<file path="config.mk">
export PLATFORM = asap7
export DESIGN_NAME = pulse_capture
export DESIGN_NICKNAME = d
export VERILOG_FILES = /design/src/rtl/pulse_capture.sv
export SDC_FILE = /design/constraint.sdc
export NUM_CORES = 1
export LEC_CHECK = 0
export ABC_AREA = 1
export BUFFER_PORTS_ARGS = -buffer_cell BUFx4_ASAP7_75t_R
export CAP_MARGIN = 20
export CORE_MARGIN = 3
export CORE_UTILIZATION = 58
export CORNER = TC
export CTS_CLUSTER_DIAMETER = 15
export CTS_CLUSTER_SIZE = 16
export DETAILED_ROUTE_END_ITERATION = 10
export GPL_ROUTABILITY_DRIVEN = 0
export PLACE_DENSITY = 0.81
export SETUP_SLACK_MARGIN = 10.0
export SYNTH_ARGS = -nofsm -noshare
export SYNTH_HDL_FRONTEND = slang
export SYNTH_SLANG_ARGS = --single-unit
</file>
<file path="constraint.sdc">
# times in ps, capacitances in fF
create_clock -name clock -period 350 [get_ports clock]
set_input_delay 70 -clock clock [delete_from_list [all_inputs] [get_ports clock]]
set_output_delay 70 -clock clock [all_outputs]
set_load 1 [all_outputs]
</file>
<file path="src/rtl/pulse_capture.sv">
// Pulse-train timing capture against a shared tick counter: edge timestamps, high/low durations, overrun flag.
// Optional macro PULSE_CAPTURE_SYNC_EN selects a two-flop input synchronizer instead of a single register.
module pulse_capture #(
  parameter int bitwidth = 10
) (
  input  logic                clock,
  input  logic                reset,
  input  logic [bitwidth-1:0] counter,
  input  logic                signal_in,
  output logic [bitwidth-1:0] tick_number_rising_edge,
  output logic [bitwidth-1:0] tick_number_falling_edge,
  output logic [bitwidth-1:0] high_ticks,
  output logic [bitwidth-1:0] low_ticks,
  output logic                high_valid,
  output logic                low_valid,
  output logic                overrun,
  output logic [1:0]          fsm_state
);

  // Strobes (high_valid, low_valid, overrun) are single-cycle pulses with no back-pressure:
  // the associated data outputs are stable from the strobe cycle until the next capture.
  typedef enum logic [1:0] {
    ARM  = 2'd0,
    LOW  = 2'd1,
    HIGH = 2'd2
  } state_t;

  state_t state, state_next;
  logic   s, s_prev, primed;
  logic   rise, fall;
  logic   have_rise, have_fall;
  logic   capture_rise, capture_fall, low_update, wrap;

  // primed marks that s holds a real sample rather than its reset value, so ARM
  // cannot mistake a pulse already high at reset release for a fresh low level.
`ifdef PULSE_CAPTURE_SYNC_EN
  logic meta, meta_fill;

  always_ff @(posedge clock) begin
    if (reset) begin
      meta      <= 1'b0;
      s         <= 1'b0;
      meta_fill <= 1'b0;
      primed    <= 1'b0;
    end else begin
      meta      <= signal_in;
      s         <= meta;
      meta_fill <= 1'b1;
      primed    <= meta_fill;
    end
  end
`else
  always_ff @(posedge clock) begin
    if (reset) begin
      s      <= 1'b0;
      primed <= 1'b0;
    end else begin
      s      <= signal_in;
      primed <= 1'b1;
    end
  end
`endif

  assign rise      = s & ~s_prev;
  assign fall      = ~s & s_prev;
  assign fsm_state = state;

  always_comb begin
    state_next   = state;
    capture_rise = 1'b0;
    capture_fall = 1'b0;
    low_update   = 1'b0;
    wrap         = 1'b0;
    case (state)
      ARM: begin
        if (primed && !s) state_next = LOW;
      end
      LOW: begin
        if (rise) begin
          capture_rise = 1'b1;
          low_update   = have_fall;
          state_next   = HIGH;
        end else if (have_fall && counter == tick_number_falling_edge) begin
          wrap = 1'b1;
        end
      end
      HIGH: begin
        // A full-period high phase takes priority over a coincident fall.
        if (have_rise && counter == tick_number_rising_edge) begin
          wrap       = 1'b1;
          state_next = ARM;
        end else if (fall) begin
          capture_fall = 1'b1;
          state_next   = LOW;
        end
      end
      default: state_next = ARM;
    endcase
  end

  always_ff @(posedge clock) begin
    if (reset) begin
      state                    <= ARM;
      s_prev                   <= 1'b0;
      have_rise                <= 1'b0;
      have_fall                <= 1'b0;
      tick_number_rising_edge  <= '0;
      tick_number_falling_edge <= '0;
      high_ticks               <= '0;
      low_ticks                <= '0;
      high_valid               <= 1'b0;
      low_valid                <= 1'b0;
      overrun                  <= 1'b0;
    end else begin
      state      <= state_next;
      s_prev     <= s;
      high_valid <= capture_fall;
      low_valid  <= low_update;
      overrun    <= wrap;
      if (capture_rise) begin
        tick_number_rising_edge <= counter;
        have_rise               <= 1'b1;
        if (low_update) low_ticks <= counter - tick_number_falling_edge;
      end
      if (capture_fall) begin
        tick_number_falling_edge <= counter;
        high_ticks               <= counter - tick_number_rising_edge;
        have_fall                <= 1'b1;
      end
      if (wrap) have_fall <= 1'b0;
    end
  end

endmodule
</file>
==> out/metrics.cfg, run 1 <==
[placed_design]
portBuffers=57
hpwl_um=807
detailedPlace.worstSlack_ps=29.71
placed_cell_area_um2=55.30

[critical_path]
crit_path_max_incr_delay_ps=79
worstSetupPathType=reg -> reg
timing.critical_path.to_type=register
critical_path_required_ps=392
crit_arrival_ps=336
r2r_start=tick_number_rising_edge[3]
crit_top_cell=NOR2x2
crit_start=tick_number_rising_edge[3]
critPathSlowestCell=DFFHQNx1
cp-start-kind=register
crit_chain=XNOR2x1, NOR2x2, NAND3x1, OAI21x1, NOR2x2, BUFx3, NAND2x2, AOI21x1
critical_path.max_fanout=7

[clock_network]
post_cts_hold_buffer_count=0
htreeDepth=2
clock_sinks=50
cts_tree=built
ctsRootBufferMaster=BUFx2
cts_inserted_buffers=5
clkTransAtPathRegs_ps=46
cts.repair_timing.setup_buffer_count=0
worstSkewPairLatency_ps=59
clock_tree.buffer_depth=2
post_cts_resized=0

[synthesis]
post_synth_main_area_contributors=DFFHQNx1, AOI21x1, NAND2x1
synth_xor_area_frac=0.1138
area_fraction_in_compound_gates_after_synthesis=0.2207
synth_warnings=1
syn-num-nets=409
ys_seq_elements=50
synth_comb_area_leader=simple AND/OR/NAND/NOR gates
synth_cells=394
synthAdderAreaFrac=0.01105
yosysTopAreaCellShare=0.2986
synth.distinct_cells=31
synth.largest_area_cell=DFFHQNx1
synth_area_um2=48.83
yosys.area_share.simple=0.2517
synth_sequential_area_ratio=0.2986
synth_area_per_cell_um2=0.1239

[route]
vias=3210
drt_pass_1_iters=6
initialDrtViolationCount=41
finalWirelength_um=966
post_dr_wirelength_cell_um=1.879
drc_errors=0
final_antenna_net_count=0
routed_via_density=6.245

[sta]
setup_viol=0
relSlewSlack=0.7321
timing.setup.tns_ps=0
rsz0062_at_grt=false
post-route-period-util=0.8378
fin_worst_skew_ps=6.434
period_minus_slack_ps=293.2
finalHoldViolations=0
slew_viol_final=0
whs_ps=31.22
setup_slack_ps=56.77
worstMarginPinSlew_ps=85.71
maxClockFrequency_ghz=3.410

[finish]
multiInputGateArea_um2=29.16
fin_area_um2=56.02
finalNetCount=462
fill_cells=467
final_common_cell=INVx1
share_of_post_route_cells_with_drive_strength_above_1=0.3750
syn2layout_area_growth_pct=14.72
antennaDiodeCount=0
layout_common_cells=INVx1, BUFx4, DFFHQNx1
seqCellArea_um2=14.58

[grt]
vias_in_the_first_global_route=3058
grt_start_max_net_pins=27
grt_first_pass_wirelength_um=1565
grt_overflow_total=0
globalRouteTotalUtil=0.05233

[die]
floorplan.initialDensity=0.6005
core_region_area_um2=81.31
boundaryPins=58
placement_rows=33
die_width_um=15.18
fp.dieArea_um2=230.3
die-height_um=15.18

[run]
drv.max_cap_violation_count=0

[worst_hold_path]
hold_path_class=in -> reg
holdCritStartpoint=signal_in

[power]
static-leakage-power_uw=0.05437
p_per_area_nw_per_um2=6068
ir_worst_vdd_v=0.001726
totalPowerFinal_uw=339.9

[outcome]
status=finished, final reports clean

metal layers:
| metal | part of all wire | routed length (um) | global-route usage |
|---|---|---|---|
| M2 | 0.36 | 348 | 0.1077 |
| M3 | 0.47 | 453 | 0.1007 |
| M6 | 0 | 0 | 0 |
| M4 | 0.14 | 132 | 0.03489 |
| M7 | 0 | 0 | 0 |
| M5 | 0.033 | 32 | 0.01182 |
sequential cells by signal, indices dropped and copies added, names as in the netlist:
signal	count
high_ticks	10
low_ticks	10
tick_number_falling_edge	10
tick_number_rising_edge	10
fsm_state	2
have_fall	1
have_rise	1
high_valid	1
low_valid	1
overrun	1
primed	1
s	1
s_prev	1
Yosys cell counts:
library cell / count
OR2x2: 1
XNOR2x2: 10
AND3x1: 8
BUFx3: 5
BUFx4f: 1
NOR2x1: 25
INVx5: 1
NOR2x2: 6
AND4x1: 1
BUFx2: 7
NAND3x1: 5
BUFx12f: 1
OA21x2: 29
FAx1: 2
INVx1: 71
OR4x1: 1
MAJx2: 1
AND2x2: 12
NAND2x2: 19
AOI211x1: 1
AND5x1: 1
BUFx5: 1
OAI21x1: 19
DFFHQNx1: 50
OR3x1: 3
AOI21x1: 39
AO21x1: 10
XNOR2x1: 7
BUFx6f: 3
NAND2x1: 37
XOR2x2: 17
metrics by stage:
step,utilization,instances
floorplan,-,394
global placement,0.6801,506
detailed placement,0.6801,506
CTS,0.6889,514
global route,0.6889,514
finish,0.6889,514
area by class of cell:
| type | count | area share |
|---|---|---|
| multi-input combinational | 254 | 0.5206 |
| sequential | 50 | 0.2603 |
| timing repair buffer | 64 | 0.1148 |
| inverter | 72 | 0.05726 |
| tap | 66 | 0.03436 |
| clock buffer | 8 | 0.01275 |
path summary, 6_finish.rpt:
path	slack, ps	cells past startpoint	endpoint
max reg2reg	57	8	tick_number_falling_edge[1]
min reg2reg	59	1	s_prev
max	57	8	tick_number_falling_edge[1]
min	31	2	s
worst max-delay path: cells and delay by family (launching register included):
| family | cells | cell delay, ps |
|---|---|---|
| flops | 1 | 79 |
| xor+xnor | 1 | 36 |
| buf+inv | 1 | 42 |
| simple gates | 4 | 85 |
| compound gates | 2 | 32 |
kinds of logic (layout without fill, tap and decap cells):
group,Yosys count,after routing
xor gates and xnor gates,34,34
adders and majority gates,3,3
buffers and inverters,90,144
DFF,50,50
and+or+nand+nor,119,119
AOI/OAI and AO/OA,98,98
report_power, final:
| part | switching (uW) | internal (uW) |
|---|---|---|
| Sequential | 3.12 | 171 |
| Clock | 55.0 | 30.1 |
| Combinational | 44.1 | 36.1 |
| Total | 102 | 238 |
No activity file was read; power rests on OpenSTA's default activity.
==> inputs of run 2 (changes only) <==
Settings changed: CORE_UTILIZATION 58 to 52, PLACE_DENSITY 0.81 to 0.77.
Clock period 350 ps to 255 ps, I/O delays scaled along.
==> out/metrics.cfg, run 2 (same netlist as run 1, synthesis figures left out) <==
[route]
drt_pass_1_iters=3
initialDrtViolationCount=60
final_antenna_net_count=0
vias=3532
finalWirelength_um=1088
drc_errors=0
routed_via_density=5.936
post_dr_wirelength_cell_um=1.829

[placed_design]
hpwl_um=888.6
portBuffers=57
placed_cells_incl_taps=566
detailedPlace.worstSlack_ps=-29.00
placed_cell_area_um2=60.75

[critical_path]
crit_path_max_incr_delay_ps=67
worstSetupPathType=reg -> reg
cp-start-kind=register
crit_chain=XNOR2x2, NOR2x1, NAND3x1, OAI21x1, NOR2x2, BUFx3, INVx8, NAND2x1, AOI21x1
timing.critical_path.to_type=register
critPathSlowestCell=DFFHQNx1
crit_arrival_ps=312
timing.reg2reg.worst_path_depth=9
critical_path.max_fanout=9
critical_path_required_ps=299

[sta]
setup_slack_ps=-13.58
slew_viol_final=0
worstMarginPinSlew_ps=89.11
period_minus_slack_ps=268.6
finalHoldViolations=0
timing.setup.tns_ps=-203.2
post-route-period-util=1.053
maxClockFrequency_ghz=3.723
relSlewSlack=0.7215
fin_worst_skew_ps=7.603
rsz0062_at_grt=true
setup_viol=23

[die]
die-height_um=15.69
fp.dieArea_um2=246.2
die_width_um=15.69
core_region_area_um2=91.34
boundaryPins=58
placement_rows=35
floorplan.initialDensity=0.5346

[clock_network]
cts_tree=built
htreeDepth=2
clkTransAtPathRegs_ps=50
worstSkewPairLatency_ps=61
cts_inserted_buffers=5
clock_sinks=50
post_cts_hold_buffer_count=0
clock_tree.buffer_depth=2
ctsRootBufferMaster=BUFx2

[finish]
final_common_cell=BUFx3
instances_no_fill=595
share_of_post_route_cells_with_drive_strength_above_1=0.5371
antennaDiodeCount=0
fin_area_um2=65.07
syn2layout_area_growth_pct=33.26
finalNetCount=539
layout_common_cells=BUFx3, DFFHQNx1, BUFx4
fill_cells=477

[grt]
grt_first_pass_wirelength_um=1725
vias_in_the_first_global_route=3453
globalRouteTotalUtil=0.05420
grt_start_max_net_pins=26
grt_overflow_total=0

[power]
static-leakage-power_uw=0.07114
ir_worst_vdd_v=0.002968
totalPowerFinal_uw=489.2
p_per_area_nw_per_um2=7518

[worst_hold_path]
worstHoldPathCells=2
hold_path_class=in -> reg

[outcome]
status=complete, but fails checks
failed_checks=negative setup slack

[run]
drv.max_cap_violation_count=0

run 2: cell types whose count changed in the layout (fill, tap and decap cells not counted), sizes merged:
| cell | previous run | this run |
|---|---|---|
| BUF | 72 | 144 |
| INV | 72 | 77 |
run 2: worst max-delay path: cells and delay by family (launching register included):
kind | cells | cell delay [ps]
simple gates | 4 | 62
xor+xnor | 1 | 41
compound gates | 2 | 34
buf+inv | 2 | 43
flops | 1 | 67
run 2: final cells by class:
class	instances	area (um^2)	area share
multi-input cells	254	29.99	0.4609
flip-flops and latches	50	14.58	0.2241
repair buffers	139	13.95	0.2144
inverters	72	3.630	0.05579
well taps	70	2.041	0.03137
clock buffers	5	0.3645	0.005602
repair inverters	2	0.2624	0.004033
clock inverters	3	0.2479	0.003809
run 2: per-layer routing:
layer,global-route usage,wire (um)
M2,0.1149,392
M3,0.1036,512
M4,0.03133,148
M5,0.01390,35
M6,0,0
M7,0,0
run 2: what timing repair did:
item	4_1_cts	5_1_grt
endpoints found under the setup margin	44	44
gates cloned	4	0
setup buffers	10	9
resized for setup	24	34
pin swaps	11	18
run 2: per-stage QoR:
stage | util | hold WS [ps]
global route | 0.7124 | 4.968
detailed placement | 0.6651 | 61.04
global placement | 0.6651 | 59.14
CTS | 0.6951 | 8.781
finish | 0.7124 | 9.571
floorplan | - | 56.23
run 2: where the power goes:
part	internal, uW	switching (uW)
combinational	71.5	69.7
clock	26.3	82.9
sequential	235	3.44
total	333	156
run 2: worst paths after layout:
kind	start	endpoint	slack, ps
max reg2reg	tick_number_rising_edge[9]	high_ticks[2]	-14
min	signal_in	s	10
min reg2reg	low_ticks[9]	low_ticks[9]	65
max	tick_number_rising_edge[9]	high_ticks[2]	-14
==> inputs of run 3 (changes only) <==
Settings changed: SETUP_SLACK_MARGIN 10.0 to 15.0.
==> out/metrics.cfg, run 3 (same netlist as run 1, synthesis figures left out) <==
[power]
power_switching_share=0.3083
internal_power_uw=348.5
clock_group_share_of_total_power=0.246
static-leakage-power_uw=0.07195
ir_worst_vdd_v=0.003671
p_comb_frac=0.280
p_per_area_nw_per_um2=7724
p_switching_uw=155.4
sequential_power_share=0.474

[critical_path]
worstSetupPathType=reg -> reg
critical_path.max_fanout=6
crit_arrival_ps=318
critical_path_required_ps=299
timing.critical_path.to_type=register
cp-start-kind=register

[finish]
layout_common_cells=BUFx3, DFFHQNx1, BUFx4
multiInputGateArea_um2=29.52
antennaDiodeCount=0
syn2layout_area_growth_pct=33.62
share_of_post_route_cells_with_drive_strength_above_1=0.5255
final_common_cell=BUFx3
fill_cells=456
finalNetCount=543
instances_no_fill=599
seqCellArea_um2=14.58

[run]
drv.max_cap_violation_count=0

[sta]
worstMarginPinSlew_ps=81.75
relSlewSlack=0.7445
finalHoldViolations=0
setup_slack_ps=-19.48
period_minus_slack_ps=274.5
setup_viol=18
fin_worst_skew_ps=7.542
maxClockFrequency_ghz=3.643
rsz0062_at_grt=true
slew_viol_final=0
whs_ps=10.83
post-route-period-util=1.076

[route]
post_dr_wirelength_cell_um=1.841
vias=3564
drc_errors=0
final_antenna_net_count=0
initialDrtViolationCount=36
drt_pass_1_iters=4
routed_via_density=5.950
finalWirelength_um=1103

[worst_hold_path]
hold_path_class=in -> reg

[clock_network]
htreeDepth=2
clkTransAtPathRegs_ps=54
cts_inserted_buffers=5
cts_tree=built
post_cts_hold_buffer_count=0
clock_sinks=50
clock_tree.buffer_depth=2
ctsRootBufferMaster=BUFx2
worstSkewPairLatency_ps=62

[die]
boundaryPins=58
placement_rows=35
fp.dieArea_um2=246.2
die-height_um=15.69
floorplan.initialDensity=0.5346
core_region_area_um2=91.34
die_width_um=15.69

[outcome]
status=complete, but fails checks
failed_checks=negative setup slack

[grt]
grt_overflow_total=0
globalRouteTotalUtil=0.05251
grt_first_pass_wirelength_um=1680
vias_in_the_first_global_route=3337
grt_start_max_net_pins=26

[placed_design]
portBuffers=57
placed_cells_incl_taps=567
hpwl_um=881.9

[run 3: power groups by stage]
stage | logic (uW) | clock network [uW] | registers, uW
2_1_floorplan | 95.5 | 0 | 250
3_3_place_gp | 134 | 0 | 250
3_5_place_dp | 135 | 0 | 250
4_1_cts | 137 | 124 | 239
5_1_grt | 147 | 131 | 239
6_report | 141 | 124 | 239
[run 3: final timing paths]
path,from,to,slack (ps),depth (start not counted)
setup / recovery,tick_number_rising_edge[1],high_ticks[3],-19,9
hold / removal,signal_in,s,11,2
setup reg to reg,tick_number_rising_edge[1],high_ticks[3],-19,9
hold reg to reg,low_ticks[6],low_ticks[6],65,2
[run 3: stage by stage]
stage / utilization / setup WS [ps] / area, um^2 / setup TNS (ps) / total power (uW)
final: 0.7143 / -19.48 / 65.25 / -249.7 / 503.9
after global routing: 0.7143 / -25.77 / 65.25 / -410.0 / 517.3
after CTS: 0.6919 / -13.91 / 63.20 / -201.1 / 500.5
after detailed placement: 0.6683 / -29.11 / 61.05 / -491.4 / 384.6
after global placement: 0.6683 / -24.22 / 61.05 / -401.1 / 383.5
after floorplan: - / -46.72 / 49.13 / -843.8 / 345.7
[run 3: layer usage]
layer | global-route usage | up-vias | routed length [um]
M1 | - | 1468 | -
M2 | 0.1098 | 1904 | 404
M3 | 0.1033 | 158 | 533
M4 | 0.03149 | 34 | 140
M5 | 0.01002 | 0 | 25
M6 | 0 | 0 | 0
M7 | 0 | - | 0
[run 3: what timing repair did]
item	4_1_cts	5_1_grt
setup buffers	11	10
cloned	0	3
resized for setup	17	38
setup endpoints to repair	40	52
pin swaps	5	28
[run 3: worst max-delay path: stages (launching register included)]
cell      delay [ps]
DFFHQNx1          74
XNOR2x1           30
NOR2x1            17
NAND3x1           20
OAI21x1           20
NOR2x2            22
BUFx6f            26
BUFx12f           20
NAND2x2           10
AOI21x1           12
[run 3: cell type report]
type                            count  share of cell area
Sequential cell                    50              0.2235
Timing Repair inverter              2            0.004022
Multi-Input combinational cell    254              0.4525
Clock inverter                      2            0.002905
Timing Repair Buffer              143              0.2206
Clock buffer                        6            0.008715
Tap cell                           70             0.03128
Inverter                           72             0.05654
